The PDK used here is IHP SG13G2 with a modified .lib file: the timing, capacitance and power values were changed, while the .lef, .gds and wire RC files are unchanged. All results below are for the modified .lib, and differ from what the original PDK gives.

<file path="src/rtl/instr_fetch.sv">
// instr_fetch: PC/ROM fetch stage with stall, branch redirect and HALT freeze; IFETCH_PERF_CNT_EN enables fetch_cnt
module instr_fetch #(
  parameter int ADDR_W = 16,
  parameter int INSTR_W = 27
) (
  input  logic               clk,
  input  logic               rst,
  input  logic               stall,
  input  logic               br_taken,
  input  logic [ADDR_W-1:0]  br_target,
  output logic [ADDR_W-1:0]  pc_addr,
  input  logic [INSTR_W-1:0] prom_data,
  output logic [INSTR_W-1:0] if_instr,
  output logic [ADDR_W-1:0]  if_pc,
  output logic               if_valid,
  output logic               halted,
  output logic [31:0]        fetch_cnt
);
  typedef enum logic {RUN, HALTED} state_t;
  state_t state, state_nx;
  logic [ADDR_W-1:0] pc_nx, if_pc_nx;
  logic [INSTR_W-1:0] if_instr_nx;
  logic if_valid_nx, load, is_halt;
  assign is_halt = prom_data[26] && prom_data[25:22] == 4'b0000;
  assign halted = state == HALTED;
  always_comb begin
    state_nx = state;
    pc_nx = pc_addr;
    if_instr_nx = if_instr;
    if_pc_nx = if_pc;
    if_valid_nx = if_valid;
    load = 1'b0;
    if (state == RUN) begin
      if (br_taken) begin
        pc_nx = br_target;
        if_instr_nx = '0;
        if_valid_nx = 1'b0;
      end else if (!stall) begin
        load = 1'b1;
        if_instr_nx = prom_data;
        if_pc_nx = pc_addr;
        if_valid_nx = 1'b1;
        pc_nx = is_halt ? pc_addr : pc_addr + ADDR_W'(1);
        state_nx = is_halt ? HALTED : RUN;
      end
    end else if (!stall) begin
      if_instr_nx = '0;
      if_valid_nx = 1'b0;
    end
  end
  always_ff @(posedge clk) begin
    if (rst) begin
      state <= RUN;
      pc_addr <= '0;
      if_instr <= '0;
      if_pc <= '0;
      if_valid <= 1'b0;
    end else begin
      state <= state_nx;
      pc_addr <= pc_nx;
      if_instr <= if_instr_nx;
      if_pc <= if_pc_nx;
      if_valid <= if_valid_nx;
    end
  end
`ifdef IFETCH_PERF_CNT_EN
  always_ff @(posedge clk) begin
    if (rst) fetch_cnt <= '0;
    else if (load) fetch_cnt <= fetch_cnt + 32'd1;
  end
`else
  assign fetch_cnt = '0;
  logic unused_load;
  assign unused_load = load;
`endif
endmodule

</file>
<file path="config.mk">
export PLATFORM = ihp-sg13g2
export DESIGN_NAME = instr_fetch
export DESIGN_NICKNAME = d
export VERILOG_FILES = /design/src/rtl/instr_fetch.sv
export SDC_FILE = /design/constraint.sdc
export NUM_CORES = 1
export LEC_CHECK = 0
export ABC_AREA = 1
export BUFFER_PORTS_ARGS = -buffer_cell sg13g2_buf_2
export CAP_MARGIN = 20
export CORE_MARGIN = 22
export CORE_UTILIZATION = 31
export CTS_BUF_LIST = sg13g2_buf_4 sg13g2_buf_8
export CTS_CLUSTER_SIZE = 5
export DETAILED_ROUTE_END_ITERATION = 8
export LIB_FILES = /design/modified/sg13g2_stdcell_typ_1p20V_25C.lib
export RECOVER_POWER = 100
export SYNTH_ARGS = -nofsm -noshare
export SYNTH_HDL_FRONTEND = slang
export SYNTH_SLANG_ARGS = --single-unit
</file>
<file path="constraint.sdc">
create_clock -name clk -period 1.8 [get_ports clk]
set_clock_uncertainty 0.15 [all_clocks]
set_input_delay 0.18 -clock clk [delete_from_list [all_inputs] [get_ports clk]]
set_output_delay 0.18 -clock clk [all_outputs]
set_load 0.01 [all_outputs]
</file>
<file path="ihp-sg13g2_excerpts/config.mk">
# Some lines of ihp-sg13g2/config.mk
# The design's config.mk overrides what is set with ?=.
export DONT_USE_CELLS += \
sg13g2_lgcp_1 \
sg13g2_sighold \
sg13g2_slgcp_1 \
sg13g2_dfrbp_2
export CORE_MARGIN ?= 17.5
export PLACE_DENSITY ?= 0.65
export MIN_ROUTING_LAYER    ?= Metal2
export MAX_ROUTING_LAYER    ?= Metal5
</file>
<file path="ihp-sg13g2_excerpts/tech.lef">
# Some lines of ihp-sg13g2/lef/sg13g2_tech.lef
LAYER Metal2
  TYPE ROUTING ;
  DIRECTION VERTICAL ;
  PITCH 0.48 ;
  WIDTH 0.20 ;
END Metal2
LAYER Metal3
  TYPE ROUTING ;
  DIRECTION HORIZONTAL ;
  PITCH 0.42 ;
  WIDTH 0.20 ;
END Metal3
LAYER Metal4
  TYPE ROUTING ;
  DIRECTION VERTICAL ;
  PITCH 0.48 ;
  WIDTH 0.20 ;
END Metal4
LAYER Metal5
  TYPE ROUTING ;
  DIRECTION HORIZONTAL ;
  PITCH 0.42 ;
  WIDTH 0.20 ;
END Metal5
# Some lines of ihp-sg13g2/lef/sg13g2_stdcell.lef
SITE CoreSite
  CLASS CORE ;
  SIZE 0.48 BY 3.78 ;
END CoreSite
</file>
<file path="ihp-sg13g2_excerpts/setRC.tcl">
# Some lines of ihp-sg13g2/setRC.tcl
# kohm/um and pF/um, for estimates until the routed wires are extracted.
set_layer_rc -layer Metal2 -resistance 2.53519E-03 -capacitance 1.69121E-04
set_layer_rc -layer Metal3 -resistance 1.54329E-03 -capacitance 1.82832E-04
set_layer_rc -layer Metal4 -resistance 6.31424E-04 -capacitance 1.66454E-04
set_layer_rc -layer Metal5 -resistance 6.84051E-04 -capacitance 8.57431E-05
set_wire_rc -signal -resistance 2.07259E-03 -capacitance 1.73072E-04
set_wire_rc -clock -resistance 2.48603E-03 -capacitance 1.44812E-04
</file>
<file path="ihp-sg13g2_excerpts/modified/cells.lib">
/* modified .lib (not the original values) */
/* An excerpt, not the whole library; the values are the modified ones that the flow read. Cells:
   for some kinds of gate, the type with the most instances after synthesis of run 1. Some cells of
   the worst setup path after layout of run 1 are included. Delay tables are given for some arcs of
   that path, cut to the rows and columns near its slews and loads. Where several tables fit an
   arc's edges, the slowest sets its delay; tables that set no delay on this path are left out. The
   other tables are samples, cut to their first index points. Everything else is left out. */
/* /design/modified/sg13g2_stdcell_typ_1p20V_25C.lib (modified) */
library (sg13g2_stdcell_typ_1p20V_25C) {
  delay_model : table_lookup;
  capacitive_load_unit (1,pf);
  leakage_power_unit : "1pW";
  time_unit : "1ns";
  voltage_unit : "1V";
  nom_voltage : 1.2;
  power_lut_template (POWER_7x7ds1) {
    variable_1 : input_transition_time;
    variable_2 : total_output_net_capacitance;
  }
  lu_table_template (TIMING_DELAY_7x7ds1) {
    variable_1 : input_net_transition;
    variable_2 : total_output_net_capacitance;
  }
  power_lut_template (passive_POWER_7x1ds1) {
    variable_1 : input_transition_time;
  }
  cell (sg13g2_a21oi_1) {
    area : 9.072;
    cell_leakage_power : 113.332;
    pin (Y) {
      direction : "output";
      function : "!((A1*A2)+B1)";
      timing () {
        related_pin : "A1";
        timing_sense : negative_unate;
        timing_type : combinational;
        cell_rise (TIMING_DELAY_7x7ds1) {
          index_1 ("0.0186, 0.0966");
          index_2 ("0.001, 0.0234, 0.039");
          values ( \
            "0.0548849, 0.209083, 0.314421", \
            "0.0849979, 0.24706, 0.352894" \
          );
        }
      }
      internal_power () {
        related_pin : "B1";
        rise_power (POWER_7x7ds1) {
          index_1 ("0.0186, 0.0966");
          index_2 ("0.001, 0.0234, 0.039");
          values ( \
            "0.00231502, 0.00277691, 0.0027343", \
            "0.00225366, 0.00252001, 0.00256959" \
          );
        }
      }
    }
    pin (A1) {
      direction : "input";
      capacitance : 0.00394824;
    }
    pin (A2) {
      direction : "input";
      capacitance : 0.00399483;
    }
    pin (B1) {
      direction : "input";
      capacitance : 0.00377056;
    }
  }
  cell (sg13g2_buf_1) {
    area : 7.2576;
    cell_leakage_power : 91.5631;
    pin (X) {
      direction : "output";
      function : "A";
      internal_power () {
        related_pin : "A";
        rise_power (POWER_7x7ds1) {
          index_1 ("0.0186, 0.0966");
          index_2 ("0.001, 0.0234");
          values ( \
            "0.00400009, 0.00428709", \
            "0.00381013, 0.00404538" \
          );
        }
      }
    }
    pin (A) {
      direction : "input";
      capacitance : 0.00307821;
    }
  }
  cell (sg13g2_buf_2) {
    area : 9.072;
    pin (X) {
      direction : "output";
      function : "A";
      timing () {
        related_pin : "A";
        timing_sense : positive_unate;
        timing_type : combinational;
        cell_fall (TIMING_DELAY_7x7ds1) {
          index_1 ("0.0186, 0.0966");
          index_2 ("0.001, 0.0468");
          values ( \
            "0.0427334, 0.0857976", \
            "0.0681301, 0.112104" \
          );
        }
      }
    }
    pin (A) {
      direction : "input";
      capacitance : 0.00356219;
    }
  }
  cell (sg13g2_dfrbpq_1) {
    area : 48.9888;
    cell_leakage_power : 423.728;
    pin (Q) {
      direction : "output";
      function : "IQ";
    }
    pin (CLK) {
      direction : "input";
      capacitance : 0.00407143;
      internal_power () {
        rise_power (passive_POWER_7x1ds1) {
          index_1 ("0.0186, 0.0966");
          values ( \
            "0.00938978, 0.00906142" \
          );
        }
      }
    }
    pin (D) {
      direction : "input";
      capacitance : 0.00208684;
    }
    pin (RESET_B) {
      direction : "input";
      capacitance : 0.00747739;
    }
    ff (IQ,IQN) {
      clear : "RESET_B'";
      clocked_on : "CLK";
      next_state : "D";
    }
  }
  cell (sg13g2_dfrbpq_2) {
    area : 50.8032;
    pin (Q) {
      direction : "output";
      function : "IQ";
      timing () {
        related_pin : "CLK";
        timing_sense : non_unate;
        timing_type : rising_edge;
        cell_rise (TIMING_DELAY_7x7ds1) {
          index_1 ("0.0186, 0.0966");
          index_2 ("0.001, 0.0468");
          values ( \
            "0.187576, 0.267954", \
            "0.229631, 0.309999" \
          );
        }
      }
    }
    pin (CLK) {
      direction : "input";
      capacitance : 0.00408522;
    }
    pin (D) {
      direction : "input";
      capacitance : 0.00209222;
    }
    pin (RESET_B) {
      direction : "input";
      capacitance : 0.00754216;
    }
    ff (IQ,IQN) {
      clear : "RESET_B'";
      clocked_on : "CLK";
      next_state : "D";
    }
  }
  cell (sg13g2_inv_1) {
    area : 5.4432;
    cell_leakage_power : 59.853;
    pin (Y) {
      direction : "output";
      function : "!(A)";
      timing () {
        related_pin : "A";
        timing_sense : negative_unate;
        timing_type : combinational;
        cell_rise (TIMING_DELAY_7x7ds1) {
          index_1 ("0.0186, 0.0966, 0.174");
          index_2 ("0.001, 0.0234, 0.039");
          values ( \
            "0.0234438, 0.0967825, 0.146076", \
            "0.0454101, 0.145212, 0.19647", \
            "0.0563836, 0.183574, 0.24081" \
          );
        }
      }
    }
    pin (A) {
      direction : "input";
      capacitance : 0.00389973;
    }
  }
  cell (sg13g2_nand2_1) {
    area : 7.2576;
    cell_leakage_power : 41.4353;
    pin (Y) {
      direction : "output";
      function : "!(A*B)";
    }
    pin (A) {
      direction : "input";
      capacitance : 0.0032611;
    }
    pin (B) {
      direction : "input";
      capacitance : 0.00336528;
    }
  }
  cell (sg13g2_nand2_2) {
    area : 10.8864;
    pin (Y) {
      direction : "output";
      function : "!(A*B)";
      timing () {
        related_pin : "B";
        timing_sense : negative_unate;
        timing_type : combinational;
        cell_fall (TIMING_DELAY_7x7ds1) {
          index_1 ("0.0186, 0.0966, 0.174");
          index_2 ("0.001, 0.0468");
          values ( \
            "0.0358876, 0.142508", \
            "0.0613704, 0.182064", \
            "0.0756771, 0.215822" \
          );
        }
      }
    }
    pin (A) {
      direction : "input";
      capacitance : 0.00631853;
    }
    pin (B) {
      direction : "input";
      capacitance : 0.00645584;
    }
  }
  cell (sg13g2_nor2_1) {
    area : 7.2576;
    cell_leakage_power : 81.265;
    pin (Y) {
      direction : "output";
      function : "!(A+B)";
    }
    pin (A) {
      direction : "input";
      capacitance : 0.00437858;
    }
    pin (B) {
      direction : "input";
      capacitance : 0.00420345;
    }
  }
  cell (sg13g2_nor3_2) {
    area : 16.3296;
    pin (Y) {
      direction : "output";
      function : "!(A+B+C)";
      timing () {
        related_pin : "B";
        timing_sense : negative_unate;
        timing_type : combinational;
        cell_rise (TIMING_DELAY_7x7ds1) {
          index_1 ("0.0966, 0.174");
          index_2 ("0.001, 0.0468");
          values ( \
            "0.0713949, 0.23879", \
            "0.083044, 0.25974" \
          );
        }
      }
    }
    pin (A) {
      direction : "input";
      capacitance : 0.00829395;
    }
    pin (B) {
      direction : "input";
      capacitance : 0.00828259;
    }
    pin (C) {
      direction : "input";
      capacitance : 0.00802346;
    }
  }
  cell (sg13g2_o21ai_1) {
    area : 9.072;
    cell_leakage_power : 86.1152;
    pin (Y) {
      direction : "output";
      function : "!((A1+A2)*B1)";
      timing () {
        related_pin : "A1";
        timing_sense : negative_unate;
        timing_type : combinational;
        cell_rise (TIMING_DELAY_7x7ds1) {
          index_1 ("0.0186, 0.0966");
          index_2 ("0.001, 0.0234");
          values ( \
            "0.0494627, 0.165484", \
            "0.0705577, 0.189464" \
          );
        }
      }
    }
    pin (A1) {
      direction : "input";
      capacitance : 0.0034727;
    }
    pin (A2) {
      direction : "input";
      capacitance : 0.00344082;
    }
    pin (B1) {
      direction : "input";
      capacitance : 0.00330592;
    }
  }
  cell (sg13g2_tiehi) {
    area : 7.2576;
    cell_leakage_power : 26.7104;
    pin (L_HI) {
      direction : "output";
      function : "1";
    }
  }
  cell (sg13g2_xnor2_1) {
    area : 14.5152;
    cell_leakage_power : 194.767;
    pin (Y) {
      direction : "output";
      function : "!(A^B)";
      timing () {
        related_pin : "B";
        timing_sense : positive_unate;
        timing_type : combinational;
        when : "A";
        cell_rise (TIMING_DELAY_7x7ds1) {
          index_1 ("0.0186, 0.0966");
          index_2 ("0.001, 0.0234, 0.039");
          values ( \
            "0.0503732, 0.099823, 0.131501", \
            "0.0742449, 0.12481, 0.156782" \
          );
        }
      }
    }
    pin (A) {
      direction : "input";
      capacitance : 0.00573423;
    }
    pin (B) {
      direction : "input";
      capacitance : 0.00519008;
    }
  }
}
</file>
(results with the modified .lib)
# After elaboration in Yosys (flattened, before gate mapping)
# Index checks and enable logic that the tools add are counted.
[classes]
reduce_logical = 5
n_mul = 0
n_bitwise = 3
n_eq_ne = 3
n_lt_le_gt_ge = 0
addsub = 1
n_shift = 0
n_div = 0
n_mux = 15
[op_table]
columns = ["cell", "n"]
rows = [
  ["two-way mux 27 bit", 4],
  ["two-way mux 16 bit", 3],
  ["adder 16 x 1 -> 16 bit (second input constant)", 1],
  ["two-way mux 1 bit", 8],
  ["AND reduction 3 bit", 2],
  ["logical NOT 4 bit", 1],
  ["inequality test 2 bit (second input constant)", 2],
  ["inverter 1 bit", 3],
  ["inequality test 2 x 1 -> 1 bit (second input constant)", 1],
  ["AND reduction 2 bit", 1],
  ["logical AND 1 bit", 1],
]
[word_totals]
memories = 0
mem_bits_ro = 0
word_cells = 32
out_inout_bits = 93
reg_bits = 61
latchBits = 0
ramBits = 0

# Depth between registers and ports, before layout
# Gate-level depths: netlist of run 1.
[depth]
depth_word = 6
ltp_mapped = 13
depth_no_buf = 13

# Least setup slack after synthesis of run 1
# OpenSTA, ideal clock, no wires.
[synth_path]
kind = "reg2reg"
from = "register pc_addr[1]"
to = "register pc_addr[15]"
arrival_time_ns = 1.470
setup_slack_ns = 0.047
setup_ns = 0.133
t_required_ns = 1.517
stages_incl_launch_ff = 14
cell_sequence = "dfrbpq_1 nand2_2 nor3_2 nand3_1 nor3_2 nand3_1 nor3_2 nand2_2 nor3_2 xnor2_1 nor2b_1 nor2b_1 nor2b_1 nor2b_1"
[synth_via]
elab_chain_cells = 4
[synth_rtl]
columns = ["element", "line", "rtl"]
rows = [
  ["from (decl)", "11", "output logic [ADDR_W-1:0] pc_addr,"],
  ["from (signal assigned)", "60", "pc_addr <= pc_nx;"],
  ["adder 16 x 1 -> 16 bit", "43", "pc_nx = is_halt ? pc_addr : pc_addr + ADDR_W'(1);"],
  ["two-way mux 16 bit", "43", ""],
  ["two-way mux 16 bit", "38", "end else if (!stall) begin"],
  ["two-way mux 16 bit", "34", "if (br_taken) begin"],
]
# No other way between the ends. The select of a mux whose other input is x is not followed.
# A chain may end at the register's enable or synchronous reset.

# Worst setup path in the final report of run 1
[layout_path]
from = "register pc_addr[0]"
to = "register pc_addr[15]"
# Same word-level chain as after synthesis.

# Cells and area after synthesis of run 1, for the excerpt's cell types
[synth_cells_by_type]
columns = ["cell_type", "n", "area_um2"]
rows = [
  ["dfrbpq_1", 61, 2988.3],
  ["buf_1", 47, 341.1],
  ["a21oi_1", 39, 353.8],
  ["nor2_1", 37, 268.5],
  ["o21ai_1", 31, 281.2],
  ["inv_1", 31, 168.7],
  ["nand2_1", 18, 130.6],
  ["nor3_2", 4, 65.3],
  ["xnor2_1", 4, 58.1],
  ["nand2_2", 2, 21.8],
  ["buf_2", 2, 18.1],
  ["tiehi", 1, 7.3],
  ["other types (9)", 50, 552.2],
  ["all cells", 327, 5255.1],
]

# Cell delays on the worst setup path of the routed design of run 1
# With extracted wires. A load is pins plus wire; the timer also models wire resistance, so a delay can differ from the table's value at that load.
[layout_path_start]
kind = "reg2reg"
launch_clk_at_ns = 0.2526
[layout_path_arcs]
columns = ["cell_type", "arc", "edge_in_out", "wire_delay_in_ns", "in_slew_ns", "load_pF", "cell_delay_ns"]
rows = [
  ["dfrbpq_2", "CLK to Q", "rise to rise", 0.0000, 0.0228, 0.0201, 0.2233],
  ["nand2_2", "B to Y", "rise to fall", 0.0002, 0.0594, 0.0165, 0.0877],
  ["nor3_2", "C to Y", "fall to rise", 0.0002, 0.0696, 0.0173, 0.1091],
  ["nand3_1", "A to Y", "rise to fall", 0.0002, 0.1142, 0.0135, 0.1691],
  ["nor3_2", "B to Y", "fall to rise", 0.0001, 0.1508, 0.0097, 0.1127],
  ["nand3_1", "C to Y", "rise to fall", 0.0001, 0.0850, 0.0048, 0.1101],
  ["buf_2", "A to X", "fall to fall", 0.0001, 0.0812, 0.0154, 0.0768],
  ["nor3_2", "C to Y", "fall to rise", 0.0002, 0.0260, 0.0176, 0.0990],
  ["nand2_2", "A to Y", "rise to fall", 0.0002, 0.1147, 0.0198, 0.1106],
  ["nor3_2", "C to Y", "fall to rise", 0.0001, 0.0883, 0.0058, 0.0715],
  ["xnor2_1", "B to Y", "rise to rise", 0.0000, 0.0654, 0.0050, 0.0736],
  ["nor2b_1", "A to Y", "rise to fall", 0.0000, 0.0562, 0.0050, 0.0347],
  ["nor2b_1", "A to Y", "fall to rise", 0.0000, 0.0262, 0.0049, 0.0485],
  ["nor2b_1", "A to Y", "rise to fall", 0.0000, 0.0463, 0.0054, 0.0330],
  ["nor2b_1", "A to Y", "fall to rise", 0.0000, 0.0255, 0.0032, 0.0403],
]
[layout_path_end]
arrival_time_ns = 1.6541
t_required_ns = 1.7701
setup_slack_ns = 0.1159

(results with the modified .lib)
==> results of run 1 <==
[worst paths after layout]
check / startpoint / end / slack (ns) / cells past startpoint
worst max-delay path: pc_addr[0] / pc_addr[15] / 0.12 / 14
worst min-delay path: prom_data[10] / if_instr[10] / 0.009 / 3
worst max register to register: pc_addr[0] / pc_addr[15] / 0.12 / 14
worst min register to register: if_pc[4] / if_pc[4] / 0.20 / 2
[what timing repair did]
action / in CTS / in global routing
endpoints found under the setup margin: 0 / 4
setup buffers: 0 / 4
hold buffers: 30 / 0
hold endpoints to repair: 29 / 0
gates resized for setup: 0 / 4
[synthesized netlist by cell type]
master / instances
inv_2: 1
inv_1: 31
nand2_2: 2
buf_4: 3
tiehi: 1
nor3_1: 1
xnor2_1: 4
a22oi_1: 32
nor4_1: 1
dfrbpq_1: 61
nor2_1: 37
buf_1: 47
nand2_1: 18
a21oi_1: 39
nand3_1: 2
o21ai_1: 31
tielo: 1
buf_2: 2
nor3_2: 4
a221oi_1: 5
nor2b_1: 4
[registers in the layout (all words and copies together) (netlist names)]
| name | flops |
|---|---|
| if_valid | 1 |
| halted | 1 |
| pc_addr | 16 |
| if_pc | 16 |
| if_instr | 27 |
[final cells by class]
type,count,share of cell area
Clock buffer,17,0.05209
Clock inverter,3,0.002170
Sequential cell,61,0.3976
Multi-Input combinational cell,180,0.2233
Inverter,32,0.02363
Timing Repair Buffer,170,0.2115
Tie cell,93,0.08970
[routing by layer]
metal   share of wire  wire (microns)  vias up  GRT usage
Metal3           0.42            5776       39    0.09551
Metal4          0.015             201        2   0.001342
Metal1              -               -     1486          -
Metal2           0.56            7654     1242     0.1612
Metal5        0.00059               8        -          0
[worst max-delay path, cell delays in order (launching register included)]
cell	delay [ns]
dfrbpq_2	0.22
nand2_2	0.09
nor3_2	0.11
nand3_1	0.17
nor3_2	0.11
nand3_1	0.11
buf_2	0.08
nor3_2	0.10
nand2_2	0.11
nor3_2	0.07
xnor2_1	0.07
nor2b_1	0.03
nor2b_1	0.05
nor2b_1	0.03
nor2b_1	0.04
[per-stage QoR]
step | cells | cell area (sq um) | power [W] | hold WS [ns] | setup slack (ns)
final | 556 | 7524 | 0.002947 | 0.008859 | 0.1159
after global routing | 556 | 7524 | 0.003080 | 0.006133 | 0.004348
after CTS | 552 | 7595 | 0.002983 | 0.0004228 | 0.04479
after detailed placement | 502 | 6697 | 0.001950 | 0.1873 | 0.05100
after global placement | 502 | 6697 | 0.001945 | 0.1854 | 0.1026
after floorplan | 418 | 5917 | 0.001846 | 0.1643 | 0.04666
[report_power, final]
part	total [W]	switching (W)	internal, W
registers	0.00166	0.0000310	0.00163
logic	0.000303	0.000202	0.000101
clock network	0.000981	0.000508	0.000473
[cell families (layout without fill, tap and decap cells)]
kind of cell,after synthesis,count (layout),share of synthesized area
buffers and inverters,84,222,0.1101
other,2,93,0.002762
AOI/OAI and AO/OA,107,107,0.2007
and+or+nand+nor,69,69,0.1067
xor gates and xnor gates,4,4,0.01105
DFF,61,61,0.5687
==> results.json, run 1 <==
{
  "status": "finished with violations",
  "violations": "max-fanout violations",
  "irDropWorstVdd_mv": 4.062,
  "antenna_found_initial": 0,
  "drtIter0Drc": 202,
  "diodes": 0,
  "layout_common_cells": "buf_1 (93), tiehi (61), dfrbpq_1 (59)",
  "layout-drive-gt1-share": 0.1349,
  "drc": 0,
  "synth_top_area_cell": "dfrbpq_1",
  "die_area_sq_um": 30350,
  "die_w_microns": 174.2,
  "cts_tree": "done",
  "final-setup-viol-count": 0,
  "yosysWarnings": 1,
  "clock_latency_ns": 0.26,
  "critPathArrivalTime_ns": 1.65,
  "multiInputGateArea_sq_um": 1680,
  "grt_pass1_wl_microns": 20760,
  "gp_congestion": 0.5726,
  "synth_cells": 327,
  "min_path_type": "in -> reg",
  "fanout_violations": 1,
  "synth_seq_area_share": 0.5687,
  "rsz0062_at_grt": "false",
  "cts_buffers": 17,
  "firstDrtPassIters": 4,
  "fin_crit_sh": 0.9356,
  "numPortBuffers": 107,
  "drv_slew": 0,
  "seqCellArea_sq_um": 2992,
  "clock-root-buffer": "buf_4",
  "grt_pass1_vias": 2968,
  "final_net_count": 602,
  "core_sq_um": 16720,
  "maxCapViolCount": 0,
  "final_common_cell": "buf_1",
  "avgSynthCellArea_sq_um": 16.07,
  "clkTransAtPathRegs_ns": 0.02,
  "grt_usage": 0.06251,
  "clock_sinks": 61,
  "path_max_fanout": 3,
  "p_per_area_nw_per_um2": 391.7,
  "ys_seq_elements": 61,
  "vias": 2769,
  "vias_per_cell": 4.980,
  "wire_per_inst_microns": 24.53,
  "fillCellCount": 1072,
  "power_leakage_nw": 313.7,
  "crit_type": "reg -> reg",
  "area_growth_pct": 43.15,
  "wirelength_microns": 13640,
  "rows": 34,
  "setup-tns-final_ns": 0,
  "start_util": 0.3144,
  "slew_headroom": 0.8661,
  "hold_violations": 0,
  "dp_hpwl_microns": 10790,
  "syn_area_sq_um": 5256,
  "fmax_mhz": 593.8,
  "ios": 140,
  "ant_nets": 0,
  "synthTopCellsByArea": "dfrbpq_1 (57%), a21oi_1 (6.7%), a22oi_1 (6.6%), buf_1 (6.5%), o21ai_1 (5.4%)",
  "yosys.area.top_type_share": 0.5687,
  "synth_cell_types": 21,
  "start_kind": "register",
  "critical_path_required_ns": 1.77,
  "htree_levels": 4,
  "end_kind": "register",
  "grt_max_degree": 17,
  "grt.overflow.total": 0,
  "utilization": 0.4501,
  "clock_path_buffers": 2,
  "max_slew.worst_pin.slew_ns": 0.3358,
  "die_h_microns": 174.2,
  "taps": 0,
  "post-route-min-period_ns": 1.684
}
No activity file was read; power rests on OpenSTA's default activity.
==> run 2, diff against run 1 <==
--- a/config.mk
+++ b/config.mk
@@ -5,11 +5,10 @@
 export SDC_FILE = /design/constraint.sdc
 export NUM_CORES = 1
 export LEC_CHECK = 0
-export ABC_AREA = 1
 export BUFFER_PORTS_ARGS = -buffer_cell sg13g2_buf_2
 export CAP_MARGIN = 20
 export CORE_MARGIN = 22
-export CORE_UTILIZATION = 31
+export CORE_UTILIZATION = 35
 export CTS_BUF_LIST = sg13g2_buf_4 sg13g2_buf_8
 export CTS_CLUSTER_SIZE = 5
 export DETAILED_ROUTE_END_ITERATION = 8
(results with the modified .lib)
==> run 2 against run 1 <==
The flow still finishes with violations (max-fanout violations). Non-clock buffer count increased by 6. Sequential share of layout area decreased by 1.1 points. Worst setup slack improved by 0.096 ns. Count of clock-buffer cells in the layout unchanged. Core utilization is 6.2 points higher. Die area shrank 5.9%. Largest power group unchanged. Register-to-register slack better by 0.096 ns. Via count increased by 5.7%. Synthesized cell count up 4.9%. Sequential power hardly changed. Routed wire length increased by 3.8%. Maximum frequency rose by 6.1%.
==> results.json, run 2 <==
{
  "wl_metal3_microns": 6357,
  "yosysWarnings": 1,
  "wl_metal4_microns": 252,
  "final-setup-viol-count": 0,
  "clock-root-buffer": "buf_4",
  "drtIter0Drc": 125,
  "start_util": 0.3621,
  "yosys.area.top_type_share": 0.5468,
  "core_sq_um": 15100,
  "diodes": 0,
  "wirelength_microns": 14160,
  "p_comb_frac": 0.098,
  "grt_max_degree": 17,
  "die_h_microns": 169.0,
  "top_register": "if_instr",
  "ys_seq_elements": 61,
  "cts_setup_buffers": 0,
  "rsz0062_at_grt": "false",
  "seqPwrFrac": 0.567,
  "vias_per_cell": 5.099,
  "reg.largest.list": "if_instr: 27 flops, if_pc: 16 flops, pc_addr: 16 flops",
  "fillCellCount": 913,
  "grt_pass1_wl_microns": 21220,
  "p_per_area_nw_per_um2": 376.1,
  "final_net_count": 620,
  "vias": 2927,
  "clkTransAtPathRegs_ns": 0.02,
  "fin_crit_sh": 0.8820,
  "setup.worst_path.end": "pc_addr[9]",
  "htree_levels": 4,
  "slew_headroom": 0.8766,
  "slowest_stage": "dfrbpq_1",
  "clock_sinks": 61,
  "ios": 140,
  "rr_startpoint": "pc_addr[1]",
  "ctsResizeCount": 0,
  "fanout_violations": 1,
  "gp_congestion": 0.5596,
  "die_w_microns": 169.0,
  "cp_top_family": "simple AND/OR/NAND/NOR gates",
  "taps": 0,
  "firstDrtPassIters": 4,
  "violations": "max-fanout violations",
  "slowest_delay_ns": 0.29,
  "rows": 32,
  "synth_cells": 343,
  "multiInputGateArea_sq_um": 1925,
  "min_path_type": "in -> reg",
  "layout_common_cells": "buf_1 (97), dfrbpq_1 (61), tiehi (61)",
  "netSwitchingFraction": 0.2470,
  "synthTopCellsByArea": "dfrbpq_1 (55%), a22oi_1 (7.7%), buf_1 (6.5%), nand2_1 (5.7%), nor2_1 (5.0%)",
  "path_max_fanout": 8,
  "layout-drive-gt1-share": 0.1115,
  "grt_pass1_vias": 3063,
  "hold_slack_ns": 0.01905,
  "fmax_mhz": 629.9,
  "power_frac_clock": 0.335,
  "r2r-end": "pc_addr[9]",
  "ant_nets": 0,
  "wl_metal2_microns": 7552,
  "dp_hpwl_microns": 10900,
  "synthTopCellsByCount": "dfrbpq_1 (61), buf_1 (49), nand2_1 (43), a22oi_1 (39), nor2_1 (38)",
  "cts_tree": "done",
  "maxCapViolCount": 0,
  "critPathArrivalTime_ns": 1.54,
  "grt_usage": 0.06744,
  "post-route-min-period_ns": 1.588,
  "setup-tns-final_ns": 0,
  "ff2ff_path_depth": 5,
  "synth_cell_types": 28,
  "cts_buffers": 17,
  "critical_path_required_ns": 1.75,
  "clock_path_buffers": 2,
  "final_common_cell": "buf_1",
  "crit_cells": 5,
  "wire_per_inst_microns": 24.67,
  "utilization": 0.5121,
  "avgSynthCellArea_sq_um": 15.94,
  "drc": 0,
  "clock_latency_ns": 0.26,
  "crit_buf_inv": 0,
  "switching_power_w": 0.0007182,
  "end_kind": "register",
  "area_growth_pct": 41.42,
  "synth_top_area_cell": "dfrbpq_1",
  "rrSetupSlack_ns": 0.21,
  "power_leakage_nw": 263.2,
  "irDropWorstVdd_mv": 7.955,
  "max_slew.worst_pin.slew_ns": 0.3095,
  "cp-startpoint": "pc_addr[1]",
  "start_kind": "register",
  "synth_seq_area_share": 0.5468,
  "numPortBuffers": 107,
  "hold_violations": 0,
  "path_cells": "nand4_1, nor3_1, and3_1, a21o_1, a221oi_1",
  "grt.overflow.total": 0,
  "syn_area_sq_um": 5467,
  "status": "finished with violations",
  "crit_type": "reg -> reg",
  "p_int_w": 0.002189,
  "seqCellArea_sq_um": 2988,
  "antenna_found_initial": 0,
  "synth_ff_type": "dfrbpq_1",
  "die_area_sq_um": 28550,
  "largest_reg_flops": 27,
  "finalNonFillerCells": 574,
  "yosysMostFrequentCell": "dfrbpq_1",
  "dp.cells": 520,
  "drv_slew": 0
}
-- run 2: tightest hold or removal path, stage by stage --
cell and delay, ns:
buf_2 0.05, o21ai_1 0.07, a221oi_1 0.08
-- run 2: how the worst min path moves through the flow --
stage                     depth (start not counted)     startpoint          end
final                                             3   br_target[0]   pc_addr[0]
after global routing                              3  br_target[13]  pc_addr[13]
after CTS                                         3  br_target[13]  pc_addr[13]
after detailed placement                          2            rst     if_valid
after global placement                            2            rst  if_instr[6]
after floorplan                                   2  br_target[10]  pc_addr[10]
-- run 2: kinds of logic (layout without fill, tap and decap cells) --
logic type,Yosys count,count (layout),synth area share
AOI/OAI and AO/OA,92,92,0.1720
and+or+nand+nor,120,120,0.1813
other,2,93,0.002656
buffers and inverters,68,208,0.09727
DFF,61,61,0.5468
-- run 2: area by class of cell --
cell class / instances / share of cell area
flip-flops and latches: 61 / 0.3865
repair buffers: 176 / 0.2157
clock inverters: 3 / 0.002112
clock buffers: 17 / 0.05069
tie cells: 93 / 0.08730
multi-input cells: 212 / 0.2490
inverters: 12 / 0.008683
-- run 2: repair_timing --
item | 4_1_cts | 5_1_grt
setup endpoints to repair | 0 | 0
hold endpoints to repair | 34 | 0
hold buffers | 34 | 0
-- run 2: per-stage QoR --
stage | total power, W | setup slack, ns | instance area, sq um
after CTS | 0.002948 | 0.2476 | 7851
after global routing | 0.003035 | 0.08653 | 7731
after floorplan | 0.001821 | 0.4226 | 6127
after global placement | 0.001910 | 0.3064 | 6887
after detailed placement | 0.001915 | 0.2582 | 6887
final | 0.002908 | 0.2124 | 7731
-- run 2: power groups by stage --
stage                     Sequential, W  Combinational, W  Clock, W
after floorplan                 0.00167          0.000156         0
after global placement          0.00166          0.000250         0
after detailed placement        0.00166          0.000253         0
after CTS                       0.00165          0.000287   0.00101
after global routing            0.00165          0.000318   0.00106
final                           0.00165          0.000285  0.000973
-- run 2: routing by layer --
metal	up-vias	GRT usage	share of wire
Metal5	-	0	0
Metal4	0	0	0.018
Metal3	57	0.1094	0.45
Metal2	1293	0.1670	0.53
Metal1	1577	-	-
==> run 3, diff against run 2 <==
--- a/config.mk
+++ b/config.mk
@@ -8,11 +8,12 @@
 export BUFFER_PORTS_ARGS = -buffer_cell sg13g2_buf_2
 export CAP_MARGIN = 20
 export CORE_MARGIN = 22
-export CORE_UTILIZATION = 35
+export CORE_UTILIZATION = 45
 export CTS_BUF_LIST = sg13g2_buf_4 sg13g2_buf_8
 export CTS_CLUSTER_SIZE = 5
 export DETAILED_ROUTE_END_ITERATION = 8
 export LIB_FILES = /design/modified/sg13g2_stdcell_typ_1p20V_25C.lib
+export PLACE_DENSITY = 0.79
 export RECOVER_POWER = 100
 export SYNTH_ARGS = -nofsm -noshare
 export SYNTH_HDL_FRONTEND = slang
(results with the modified .lib)
==> run 3 against run 2 <==
The run still ends with max-fanout violations unresolved. Die area fell by 17%. Non-clock buffer count rose by 1. Maximum frequency rose by 3.5%. Largest power group unchanged. Core utilization rose by 15 points. Sequential share of layout area fell by 0.063 points. Critical endpoint is now pc_addr[15].
==> results.json, run 3 (same netlist as run 2, synthesis figures left out) <==
{
  "clkTransAtPathRegs_ns": 0.02,
  "top_register": "if_instr",
  "grt_pass1_vias": 3047,
  "diodes": 0,
  "cts_tree": "done",
  "numPortBuffers": 107,
  "total_power_w": 0.002903,
  "cp_top_family": "simple AND/OR/NAND/NOR gates",
  "min_path_type": "in -> reg",
  "irDropWorstVdd_mv": 4.272,
  "setup-tns-final_ns": 0,
  "drv_slew": 0,
  "core_sq_um": 11630,
  "final_common_cell": "buf_1",
  "critical_path_required_ns": 1.77,
  "ios": 140,
  "post-route-min-period_ns": 1.535,
  "taps": 0,
  "clock_latency_ns": 0.26,
  "grt_max_degree": 17,
  "clock_sinks": 61,
  "slew_headroom": 0.8773,
  "grt_usage": 0.08285,
  "clock-root-buffer": "buf_4",
  "fin_crit_sh": 0.8525,
  "crit_type": "reg -> reg",
  "grt.overflow.total": 0,
  "max_slew.worst_pin.slew_ns": 0.3076,
  "area_growth_pct": 41.65,
  "path_cells": "nand4_1, buf_1, buf_1, nor4_2, nand3_1, nand4_1, o21ai_1",
  "wire_per_inst_microns": 24.82,
  "final_area_sq_um": 7744,
  "maxCapViolCount": 0,
  "status": "finished with violations",
  "post_dp_cell_area_sq_um": 6897,
  "fmax_mhz": 651.7,
  "p_per_area_nw_per_um2": 374.9,
  "crit_buf_inv": 2,
  "power_leakage_nw": 167.6,
  "ant_nets": 0,
  "rows": 28,
  "antenna_found_initial": 0,
  "violations": "max-fanout violations",
  "drtIter0Drc": 190,
  "die_w_microns": 154.2,
  "final_net_count": 621,
  "htree_levels": 4,
  "wirelength_microns": 14270,
  "die_h_microns": 154.2,
  "largest_reg_flops": 27,
  "firstDrtPassIters": 4,
  "vias": 3008,
  "fanout_violations": 1,
  "grt_pass1_wl_microns": 21390,
  "layout_common_cells": "buf_1 (99), dfrbpq_1 (61), tiehi (61)",
  "drc": 0,
  "critPathArrivalTime_ns": 1.51,
  "dp_hpwl_microns": 10790,
  "start_kind": "register",
  "layout_setup_ws_ns": 0.2655,
  "hold_violations": 0,
  "reg.largest.list": "if_instr: 27 flops, if_pc: 16 flops, pc_addr: 16 flops",
  "slowest_stage": "dfrbpq_1",
  "die_area_sq_um": 23780,
  "cts_buffers": 17,
  "vias_per_cell": 5.231,
  "layout-drive-gt1-share": 0.1113,
  "rsz0062_at_grt": "false",
  "hold_slack_ns": 0.02588,
  "cts_setup_buffers": 0,
  "start_util": 0.4699,
  "final-setup-viol-count": 0,
  "clock_path_buffers": 2,
  "gp_congestion": 0.5829,
  "place_ws_ns": 0.2632,
  "path_max_fanout": 8,
  "fillCellCount": 595,
  "end_kind": "register",
  "slowest_delay_ns": 0.29
}
==> run 3: worst paths after layout <==
check | start | endpoint | slack [ns] | depth (start not counted)
min reg2reg | if_pc[4] | if_pc[4] | 0.20 | 2
min | stall | halted | 0.03 | 3
max reg2reg | pc_addr[1] | pc_addr[15] | 0.27 | 7
max | pc_addr[1] | pc_addr[15] | 0.27 | 7
==> run 3: where the power goes <==
group | internal [W] | switching [W]
Sequential | 0.00162 | 0.0000346
Clock | 0.000473 | 0.000491
Combinational | 0.0000994 | 0.000187
Total | 0.00219 | 0.000713
==> run 3: what timing repair did <==
| item | 4_1_cts | 5_1_grt |
|---|---|---|
| endpoints found under the hold margin | 33 | 1 |
| gates resized for setup | 0 | 0 |
| hold buffers | 33 | 1 |
==> run 3: worst min-delay path, delay by kind of cell <==
family	cells	cell delay [ns]
and+or+nand+nor	1	0.08
AOI/OAI and AO/OA	1	0.07
buffers and inverters	1	0.05
==> run 3: through the flow <==
stage,util,cells
5_1_grt,0.6656,575
4_1_cts,0.6742,574
2_1_floorplan,-,434
3_3_place_gp,0.5928,521
6_report,0.6656,575
3_5_place_dp,0.5928,521
==> run 3: cell type report <==
| cell class | instances | area [sq um] | share of cell area |
|---|---|---|---|
| Clock buffer | 17 | 391.9 | 0.05061 |
| Clock inverter | 3 | 16.33 | 0.002109 |
| Inverter | 12 | 67.13 | 0.008669 |
| Multi-Input combinational cell | 212 | 1932 | 0.2495 |
| Sequential cell | 61 | 2988 | 0.3859 |
| Tie cell | 93 | 675.0 | 0.08716 |
| Timing Repair Buffer | 177 | 1673 | 0.2160 |
==> run 3: layer usage <==
metal | wire length (microns) | track usage | vias to the layer above
Metal5 | 0 | 0 | -
Metal1 | - | - | 1574
Metal3 | 6276 | 0.1282 | 78
Metal2 | 7553 | 0.2110 | 1356
Metal4 | 443 | 0.001936 | 0
